$ cat config.mk
export PLATFORM = ihp-sg13g2
export DESIGN_NAME = weight_stream_loader
export DESIGN_NICKNAME = d
export VERILOG_FILES = /design/src/rtl/weight_stream_loader.sv
export SDC_FILE = /design/constraint.sdc
export NUM_CORES = 1
export LEC_CHECK = 0
export BUFFER_PORTS_ARGS = -buffer_cell sg13g2_buf_2
export CORE_MARGIN = 22
export CORE_UTILIZATION = 35
export DETAILED_ROUTE_END_ITERATION = 8
export GPL_TIMING_DRIVEN = 0
export PLACE_DENSITY_LB_ADDON = 0.3
export SLEW_MARGIN = 15
export SYNTH_ARGS = -nofsm -noshare
export SYNTH_HDL_FRONTEND = slang
export SYNTH_SLANG_ARGS = --single-unit
$ cat constraint.sdc
create_clock -name clk -period 1.3 [get_ports clk]
set_input_delay 0.26 -clock clk [delete_from_list [all_inputs] [get_ports clk]]
set_output_delay 0.26 -clock clk [all_outputs]
set_load 0.02 [all_outputs]
$ cat src/rtl/weight_stream_loader.sv
// Streams one weight file from the combinational weight ROM, in row-major order,
// to the systolic-array injection port over a valid/ready handshake.
module weight_stream_loader #(
    parameter int ROWS      = 64,
    parameter int COLS      = 64,
    parameter int NUM_FILES = 10,
    parameter int W         = 32,
    parameter int A         = 12
) (
    input  logic         clk,
    input  logic         rst_n,
    input  logic         start,
    input  logic [A-1:0] file_sel,
    output logic         busy,
    output logic         done,
    output logic         err,
    output logic [A-1:0] rom_file,
    output logic [A-1:0] rom_row,
    output logic [A-1:0] rom_col,
    input  logic [W-1:0] rom_data,
    output logic [W-1:0] w_data,
    output logic [A-1:0] w_row,
    output logic [A-1:0] w_col,
    output logic         w_last,
    output logic         w_valid,
    input  logic         w_ready
);

    typedef enum logic [1:0] {
        IDLE,
        RUN,
        DRAIN,
        DONE
    } state_t;

    localparam logic [A-1:0] LAST_ROW   = A'(ROWS - 1);
    localparam logic [A-1:0] LAST_COL   = A'(COLS - 1);
    localparam logic [A:0]   FILE_LIMIT = (A + 1)'(NUM_FILES);

    state_t state;
    logic   load;
    logic   at_last;
    logic   file_ok;

    // The output register can take a new beat when empty or when its beat is being accepted.
    assign load    = !w_valid || w_ready;
    assign at_last = (rom_row == LAST_ROW) && (rom_col == LAST_COL);
    assign file_ok = {1'b0, file_sel} < FILE_LIMIT;

    always_ff @(posedge clk) begin
        if (!rst_n) begin
            state    <= IDLE;
            busy     <= 1'b0;
            done     <= 1'b0;
            err      <= 1'b0;
            rom_file <= '0;
            rom_row  <= '0;
            rom_col  <= '0;
            w_data   <= '0;
            w_row    <= '0;
            w_col    <= '0;
            w_last   <= 1'b0;
            w_valid  <= 1'b0;
        end else begin
            done <= 1'b0;
            err  <= 1'b0;
            case (state)
                IDLE: begin
                    if (start) begin
                        if (file_ok) begin
                            rom_file <= file_sel;
                            rom_row  <= '0;
                            rom_col  <= '0;
                            busy     <= 1'b1;
                            state    <= RUN;
                        end else begin
                            err <= 1'b1;
                        end
                    end
                end
                RUN: begin
                    if (load) begin
                        w_data  <= rom_data;
                        w_row   <= rom_row;
                        w_col   <= rom_col;
                        w_last  <= at_last;
                        w_valid <= 1'b1;
                        // Counters park on the final address until DONE clears them.
                        if (at_last) begin
                            state <= DRAIN;
                        end else if (rom_col == LAST_COL) begin
                            rom_col <= '0;
                            rom_row <= rom_row + 1'b1;
                        end else begin
                            rom_col <= rom_col + 1'b1;
                        end
                    end
                end
                DRAIN: begin
                    if (w_ready) begin
                        w_valid <= 1'b0;
                        w_last  <= 1'b0;
                        busy    <= 1'b0;
                        state   <= DONE;
                    end
                end
                DONE: begin
                    done    <= 1'b1;
                    rom_row <= '0;
                    rom_col <= '0;
                    state   <= IDLE;
                end
                default: state <= IDLE;
            endcase
        end
    end

endmodule
==> results of run 1 <==
where the power goes:
| group | total, uW | switching [uW] | internal [uW] |
|---|---|---|---|
| combinational | 183 | 108 | 75.7 |
| sequential | 4130 | 2.83 | 4130 |
| clock | 2820 | 945 | 1870 |
Yosys cell counts, types with 2 or more instances:
cell and count:
dfrbpq_1 99, and2_1 52, nand2_1 38, a21oi_1 37, nor2_1 34, mux2_1 33
nand3_1 28, o21ai_1 26, buf_1 22, buf_2 12, inv_1 11, nor3_1 10
nand4_1 8, xnor2_1 8, nand2b_1 7, a21o_1 5, or3_1 5, a221oi_1 4
and3_1 4, nor4_2 4, and4_1 3, buf_4 3, nor4_1 3, a21oi_2 2
buf_8 2
worst paths after layout:
kind / start / end / slack, ps / cells past startpoint
max: rom_row[0] / rom_row[11] / -40 / 8
min: file_sel[0] / rom_file[0] / 150 / 3
max reg2reg: rom_row[0] / rom_row[11] / -40 / 8
min reg2reg: rom_file[4] / rom_file[4] / 270 / 1
kinds of logic after synthesis:
| family | after synthesis |
|---|---|
| AND/OR/NAND/NOR | 200 |
| multiplexers | 33 |
| AO/OA/AOI/OAI | 75 |
| buffers and inverters | 50 |
| XOR/XNOR | 9 |
| flip-flops | 99 |
| other | 1 |
sequential cells by signal (all words and copies together) (netlist names):
signal and cells:
err 1, rom_file 12, state 2, rom_col 12, busy 1, w_data 32
done 1, rom_row 12, w_row 12, w_valid 1, w_last 1, w_col 12
layer usage:
metal / vias up / wire length, um / track usage [%]
Metal1: 2221 / - / -
Metal4: 0 / 578 / 0.1915
Metal3: 90 / 8988 / 10.65
Metal2: 1852 / 10870 / 17.41
Metal5: - / 0 / 0
timing repair:
action / 4_1_cts / 5_1_grt
setup endpoints to repair: 88 / 67
resized for setup: 40 / 22
hold buffers: 0 / 0
pin swaps: 20 / 23
setup buffers: 30 / 14
area by class of cell:
| class | instances | area (um2) |
|---|---|---|
| fillers | 1410 | 12080 |
| flip-flops and latches | 99 | 4873 |
| multi-input cells | 317 | 3331 |
| repair buffers | 211 | 1987 |
| clock buffers | 17 | 749.3 |
| tie cells | 99 | 718.5 |
| plain buffers | 30 | 308.4 |
| clock inverters | 13 | 70.76 |
| inverters | 11 | 59.88 |
layout by cell type, fill, tap and decap left out, types with 5 or more instances in the layout:
cell / n
nand2b_1: 7
buf_16: 17
inv_1: 24
xnor2_1: 8
a21o_1: 5
and2_1: 50
nand4_1: 8
dfrbpq_1: 86
o21ai_1: 26
mux2_1: 33
buf_1: 60
buf_2: 165
nand2_1: 38
dfrbpq_2: 13
nor3_1: 10
nor2_1: 31
nor4_2: 7
or3_1: 5
a21oi_1: 36
nand3_1: 28
tiehi: 99
buf_8: 12
stage by stage:
stage                     total power [uW]  TNS [ps]
after CTS                             7197    -108.8
after global placement                4324     -8404
final                                 7136    -85.01
after detailed placement              4335    -29760
after global routing                  7333     -1189
after floorplan                       4251    -17.22
critical path: stages, from the launching register on:
cell and delay (ps):
dfrbpq_2 190, buf_8 80, and3_1 120, buf_8 90, and2_2 120, nand4_1 150, nor4_2 250, a21o_1 160
o21ai_1 50
==> flow_metrics.env, run 1 <==
export IMPL_setup_violations=6
export IMPL_grt_max_degree=17
export IMPL_synth_compound_area_share_pct=8.575
export IMPL_tightest_slew_ps=264.5
export IMPL_detail_route_wirelength_um=20430
export IMPL_leakage_uw=0.8275
export IMPL_taps=0
export IMPL_place_congestion=0.5550
export IMPL_io_buffers=144
export IMPL_vias_per_cell=5.223
export IMPL_synth_main_ff_cell="dfrbpq_1"
export IMPL_rows=41
export IMPL_seq_area_frac_synth_pct=56.74
export IMPL_nets=834
export IMPL_worst_hold_slack_ps=148.2
export IMPL_cts_tree="done"
export IMPL_rsz0062_at_grt="yes"
export IMPL_die_width_um=200.3
export IMPL_dp_cells=732
export IMPL_die_area_um2=40110
export IMPL_synth_top_area_share_pct=56.74
export IMPL_pre_cts_ws_ps=-530.6
export IMPL_period_share_pct=102.9
export IMPL_critPathLaunchType="register"
export IMPL_clock_path_buffers=2
export IMPL_drtAntennaViolNets=0
export IMPL_cp_end_kind="register"
export IMPL_cts_root_buf="buf_8"
export IMPL_critical_path_class="reg -> reg"
export IMPL_place_hpwl_um=16300
export IMPL_clock_latency_ps=300
export IMPL_yosysTopAreaCell="dfrbpq_1"
export IMPL_overflow=0
export IMPL_ios=145
export IMPL_maxSlewViolCount=0
export IMPL_final_cells=797
export IMPL_ys_ff_latch=99
export IMPL_hold_viol_final=0
export IMPL_initial_core_util_pct=35.35
export IMPL_yosys_warnings=1
export IMPL_fin_crit_ps=1337
export IMPL_ys_types=32
export IMPL_hp_class="in -> reg"
export IMPL_clkSlewWorstSetupHoldPaths_ps=30
export IMPL_via_count=4163
export IMPL_grt_pass1_vias=4286
export IMPL_drv_fanout=1
export IMPL_vdd_drop_max_uv=7761
export IMPL_drt_iter0_markers=193
export IMPL_netlist_top_cells_area="dfrbpq_1 (57%), mux2_1 (7.0%), and2_1 (5.5%)"
export IMPL_cts_buffers=17
export IMPL_finish_utilization_pct=50.04
export IMPL_drt_pass1_iterations=4
export IMPL_crit_fanout=8
export IMPL_grt_antenna_before_repair=0
export IMPL_synth_comb_area_leader="simple AND/OR/NAND/NOR gates"
export IMPL_wl_per_cell_um=25.63
export IMPL_area_growth_pct=41.54
export IMPL_synth_cells=467
export IMPL_cap_violations=0
export IMPL_drive_gt1_share_pct=28.86
export IMPL_max_freq_ghz=0.7478
export IMPL_crit_arrival_ps=1520
export IMPL_muxShareOfSynthArea_pct=7.005
export IMPL_finalWorstSetupSlack_ps=-37.25
export IMPL_synth_xor_area_share_pct=1.528
export IMPL_status="finished, violations left"
export IMPL_relSlewSlack_pct=89.45
export IMPL_grt_pass1_wl_um=30170
export IMPL_cts_sinks=99
export IMPL_violations="max-fanout violations, negative setup slack"
export IMPL_power_density_nw_per_um2=589.8
export IMPL_core_area_um2=24180
export IMPL_synth_simple_area_share_pct=21.16
export IMPL_required_ps=1480
export IMPL_finClkSkew_ps=3.043
export IMPL_track_usage_pct=6.862
export IMPL_drc=0
export IMPL_die_h_um=200.3
export IMPL_syn_area_um2=8548
export IMPL_syn_area_per_cell_um2=18.30
export IMPL_cts_max_level=4
export IMPL_design_area_um2=12100
export IMPL_antenna_cells=0
export IMPL_placedInstanceArea_um2=10780
Note: power is estimated with default switching activity, not from simulation.
==> inputs of run 2 (changes only) <==
Settings changed: GPL_TIMING_DRIVEN 0 to default.
==> run 2 against run 1 <==
  * The run ends with max-fanout violations unresolved
  * Via count shrank 1.8%
  * Non-clock buffer count grew 4
  * Critical path depth is the same
  * Cell count up 0.75%
  * Global-route usage shrank 0.16 points
  * First-iteration DRC count is 9.3% lower
  * Sequential share of layout area grew 0.21 points
  * Count of clock-buffer cells in the layout rose by 2
==> flow_metrics.env, run 2 (same netlist as run 1, synthesis figures left out) <==
export IMPL_slowest_delay_ps=190
export IMPL_crit_arrival_ps=1440
export IMPL_power_switching_uw=1052
export IMPL_via_count=4087
export IMPL_drt_pass1_iterations=4
export IMPL_combPwrFrac_pct=2.4
export IMPL_vdd_drop_max_uv=20700
export IMPL_clkSlewWorstSetupHoldPaths_ps=30
export IMPL_hold_viol_final=0
export IMPL_nets=838
export IMPL_drc=0
export IMPL_detail_route_wirelength_um=20020
export IMPL_cp_end_kind="register"
export IMPL_vias_per_cell=5.090
export IMPL_setup_violations=0
export IMPL_clock_latency_ps=300
export IMPL_violations="max-fanout violations"
export IMPL_status="finished, violations left"
export IMPL_tightest_slew_ps=278.0
export IMPL_grt_max_degree=17
export IMPL_ios=145
export IMPL_rsz0062_at_grt="yes"
export IMPL_track_usage_pct=6.702
export IMPL_place_congestion=0.5513
export IMPL_dp_cells=765
export IMPL_cts_hold_buf=0
export IMPL_max_freq_ghz=0.7928
export IMPL_drt_iter0_markers=175
export IMPL_cts_max_level=4
export IMPL_cts_root_buf="buf_8"
export IMPL_relSlewSlack_pct=88.91
export IMPL_wl_metal4_um=386
export IMPL_pre_cts_ws_ps=-148.4
export IMPL_cp_top_family="simple AND/OR/NAND/NOR gates"
export IMPL_antenna_cells=0
export IMPL_hp_class="in -> reg"
export IMPL_place_hpwl_um=16400
export IMPL_rows=41
export IMPL_ff_latch_area_um2=4859
export IMPL_period_share_pct=97.03
export IMPL_clock_path_buffers=2
export IMPL_area_growth_pct=40.39
export IMPL_cts_tree="done"
export IMPL_drt_metal2_wl_um=10830
export IMPL_p_seq_share_pct=57.9
export IMPL_largest_reg_flops=32
export IMPL_drtAntennaViolNets=0
export IMPL_cts_buffers=17
export IMPL_p_int_uw=6087
export IMPL_initial_core_util_pct=35.35
export IMPL_fin_crit_ps=1261
export IMPL_finalWorstSetupSlack_ps=38.59
export IMPL_clkPwrFrac_pct=39.7
export IMPL_slowest_stage="nand4_1"
export IMPL_final_common_cell="buf_2"
export IMPL_maxSlewViolCount=0
export IMPL_die_width_um=200.3
export IMPL_die_area_um2=40110
export IMPL_critPathLaunchType="register"
export IMPL_grt_antenna_before_repair=0
export IMPL_metal3_wirelength_um=8803
export IMPL_crit_fanout=4
export IMPL_final_cell_mix="buf_2 (156), tiehi (99), dfrbpq_1 (94), buf_1 (79), and2_1 (52)"
export IMPL_drv_fanout=1
export IMPL_wl_per_cell_um=24.93
export IMPL_power_density_nw_per_um2=595.0
export IMPL_required_ps=1470
export IMPL_drive_gt1_share_pct=25.53
export IMPL_cts_sinks=99
export IMPL_regMostFlops="w_data"
export IMPL_taps=0
export IMPL_leakage_uw=0.8201
export IMPL_fillCellCount=1454
export IMPL_grt_pass1_vias=4272
export IMPL_cp_cell_sequence="nor4_2 -> nand4_1 -> buf_2 -> nor4_2 -> buf_2 -> nor3_1 -> xnor2_1 -> nor2_1"
export IMPL_path_buf_inv=2
export IMPL_multi_input_area_um2=3317
export IMPL_cap_violations=0
export IMPL_grt_pass1_wl_um=29860
export IMPL_finClkSkew_ps=3.523
export IMPL_swShare_pct=14.73
export IMPL_critical_path_class="reg -> reg"
export IMPL_core_area_um2=24180
export IMPL_overflow=0
export IMPL_final_cells=803
export IMPL_io_buffers=144
export IMPL_die_h_um=200.3
## run 2: power by group through the flow
stage	combinational, uW	sequential [uW]	clock (uW)
finish	174	4130	2830
global route	195	4130	3020
CTS	167	4130	2910
detailed placement	166	4170	0
global placement	161	4170	0
floorplan	76.9	4170	0
## run 2: repair_timing
action	in CTS	in global routing
cloned	0	0
setup endpoints to repair	30	32
resized for setup	3	13
setup buffers	1	5
pin swaps	3	11
## run 2: final cells by class
class / instances / share of cell area [%]
timing repair buffer: 245 / 18.43
clock inverter: 13 / 0.5897
tie: 99 / 5.987
sequential: 99 / 40.49
multi-input combinational: 317 / 27.64
clock buffer: 19 / 6.365
inverter: 11 / 0.4989
## run 2: per-layer routing
layer / vias to the layer above / share of wire, % / GRT usage, %
Metal2: 1786 / 54 / 17.15
Metal1: 2234 / - / -
Metal5: - / 0 / 0
Metal4: 0 / 1.9 / 0
Metal3: 67 / 44 / 10.43
## run 2: path summary, 6_finish.rpt
| path | cells past startpoint | slack [ps] | start | to |
|---|---|---|---|---|
| max | 8 | 40 | rom_col[7] | rom_col[1] |
| min | 3 | 140 | file_sel[0] | rom_file[0] |
| max reg2reg | 8 | 40 | rom_col[7] | rom_col[1] |
| min reg2reg | 1 | 270 | rom_file[4] | rom_file[4] |
## run 2: through the flow
step	hold WS, ps	total power, uW	cell area (um2)	TNS (ps)	util [%]
after global routing	138.0	7346	12000	-181.8	49.64
final	143.3	7140	12000	0	49.64
after floorplan	318.2	4251	9306	-17.22	-
after global placement	262.7	4332	11060	-1998	45.75
after CTS	127.7	7205	11910	0	49.26
after detailed placement	265.0	4337	11060	-3642	45.75
## run 2: tightest hold or removal path, cell delays in order
cell and delay, ps:
buf_2 60, nand2_1 30, a21oi_1 60
==> inputs of run 3 (changes only) <==
Settings changed: SETUP_SLACK_MARGIN from default to 0.2, SKIP_CTS_REPAIR_TIMING from default to 1.
==> run 3 against run 2 <==
  * Utilization increased by 2.7 points
  * Power increased by 0.11%
  * Global-route usage decreased by 0.094 points
  * Via count increased by 1.2%
  * The flow finishes with violations (max-fanout violations, negative setup slack)
  * Sequential cell count unchanged
==> flow_metrics.env, run 3 (same netlist as run 1, synthesis figures left out) <==
export IMPL_status="finished, violations left"
export IMPL_violations="max-fanout violations, negative setup slack"
export IMPL_critPathLaunchType="register"
export IMPL_final_cells=821
export IMPL_taps=0
export IMPL_hold_viol_final=0
export IMPL_antenna_cells=0
export IMPL_cpMostUsedCell="buf_1"
export IMPL_nets=856
export IMPL_die_area_um2=40110
export IMPL_finClkSkew_ps=4.362
export IMPL_cts_buffers=17
export IMPL_clock_latency_ps=300
export IMPL_drive_gt1_share_pct=30.94
export IMPL_timing_rr_end="rom_row[5]"
export IMPL_reg2reg_from="rom_col[6]"
export IMPL_setup_violations=2
export IMPL_min_path_cells=3
export IMPL_place_hpwl_um=16010
export IMPL_critical_path_class="reg -> reg"
export IMPL_die_h_um=200.3
export IMPL_largest_reg_flops=32
export IMPL_regMostFlops="w_data"
export IMPL_wl_per_cell_um=24.83
export IMPL_max_freq_ghz=0.7634
export IMPL_dp_cells=761
export IMPL_crit_arrival_ps=1490
export IMPL_finalWorstSetupSlack_ps=-9.854
export IMPL_maxSlewViolCount=0
export IMPL_io_buffers=144
export IMPL_placedInstanceArea_um2=11000
export IMPL_final_common_cell="buf_2"
export IMPL_relSlewSlack_pct=89.35
export IMPL_cp_cell_sequence="nor4_2 -> buf_1 -> buf_1 -> and4_1 -> nand4_1 -> buf_4 -> nor3_2 -> a21o_1"
export IMPL_hold_end="rom_file[0]"
export IMPL_hp_class="in -> reg"
export IMPL_grt_max_degree=17
export IMPL_final_cell_mix="buf_2 (163), tiehi (99), dfrbpq_1 (86), buf_1 (80), and2_1 (51)"
export IMPL_drv_fanout=1
export IMPL_drc=0
export IMPL_drt_pass1_iterations=4
export IMPL_track_usage_pct=6.609
export IMPL_power_density_nw_per_um2=564.6
export IMPL_tightest_slew_ps=267.1
export IMPL_hp_start="file_sel[0]"
export IMPL_period_share_pct=100.8
export IMPL_die_width_um=200.3
export IMPL_slowest_stage="and4_1"
export IMPL_pre_cts_ws_ps=-158.9
export IMPL_leakage_uw=0.7959
export IMPL_cap_violations=0
export IMPL_grt_pass1_wl_um=29400
export IMPL_area_growth_pct=48.10
export IMPL_clock_path_buffers=2
export IMPL_design_area_um2=12660
export IMPL_overflow=0
export IMPL_vdd_drop_max_uv=15840
export IMPL_cts_root_buf="buf_8"
export IMPL_detail_route_wirelength_um=20390
export IMPL_grt_pass1_vias=4332
export IMPL_via_count=4136
export IMPL_required_ps=1480
export IMPL_clkSlewWorstSetupHoldPaths_ps=30
export IMPL_ios=145
export IMPL_vias_per_cell=5.038
export IMPL_crit_fanout=7
export IMPL_fin_crit_ps=1310
export IMPL_drtAntennaViolNets=0
export IMPL_place_congestion=0.5495
export IMPL_rows=41
export IMPL_r2r_setup_slack_ps=-10
export IMPL_r2r_cells=8
export IMPL_rsz0062_at_grt="yes"
export IMPL_slowest_delay_ps=210
export IMPL_cts_max_level=4
export IMPL_cts_sinks=99
export IMPL_core_area_um2=24180
export IMPL_cts_tree="done"
export IMPL_initial_core_util_pct=35.35
export IMPL_grt_antenna_before_repair=0
export IMPL_drt_iter0_markers=198
export IMPL_cp_end_kind="register"
-- run 3: changes by cell type in the layout (fill, tap and decap cells not counted), moves of 5 or more --
cell | previous run | this run
a21oi_2 | 3 | 8
buf_16 | 16 | 26
nor2_2 | 0 | 9
nor3_2 | 1 | 8
nor3_1 | 9 | 2
dfrbpq_1 | 94 | 86
nor2_1 | 34 | 25
a21oi_1 | 36 | 31
buf_2 | 156 | 163
dfrbpq_2 | 5 | 13
-- run 3: critical path: cells and delay by family, from the launching register on --
| kind | cells | cell delay, ps |
|---|---|---|
| compound gates | 1 | 90 |
| buf+inv | 3 | 300 |
| flops | 1 | 190 |
| simple gates | 4 | 610 |
-- run 3: how the worst max path moves through the flow --
| stage | from | slack, ps | cells after the start | end |
|---|---|---|---|---|
| final | rom_col[6] | -10 | 8 | rom_row[5] |
| after global routing | rom_col[0] | -90 | 8 | rom_col[8] |
| after CTS | rom_col[6] | -20 | 7 | rom_row[11] |
| after detailed placement | file_sel[7] | -160 | 8 | rom_col[10] |
| after global placement | file_sel[6] | -70 | 8 | rom_col[9] |
| after floorplan | rom_row[0] | -10 | 9 | rom_row[11] |
-- run 3: area by class of cell --
cell class | count | area [um2]
clock buffers | 19 | 763.9
clock inverters | 13 | 70.76
fillers | 1394 | 11520
inverters | 11 | 59.88
multi-input cells | 317 | 3446
flip-flops and latches | 99 | 4873
tie cells | 99 | 718.5
repair buffers | 263 | 2727
-- run 3: stage by stage --
| step | utilization (%) | setup TNS, ps | hold WS [ps] | total power, uW |
|---|---|---|---|---|
| 6_report | 52.36 | -18.10 | 137.6 | 7147 |
| 5_1_grt | 52.36 | -512.8 | 125.0 | 7355 |
| 4_1_cts | 48.97 | -40.72 | 131.7 | 7196 |
| 3_5_place_dp | 45.52 | -2737 | 266.3 | 4335 |
| 3_3_place_gp | 45.52 | -1425 | 263.5 | 4331 |
| 2_1_floorplan | - | -13.36 | 318.2 | 4252 |
-- run 3: metal layers --
| layer | up-vias | routed length [um] | GRT usage, % |
|---|---|---|---|
| Metal4 | 0 | 581 | 0.3042 |
| Metal5 | - | 0 | 0 |
| Metal3 | 81 | 8487 | 10.29 |
| Metal2 | 1792 | 11320 | 16.60 |
| Metal1 | 2263 | - | - |
-- run 3: power breakdown --
group,internal [uW],total [uW],switching (uW)
logic,72.8,181,108
registers,4130,4130,2.21
clock network,1890,2830,943
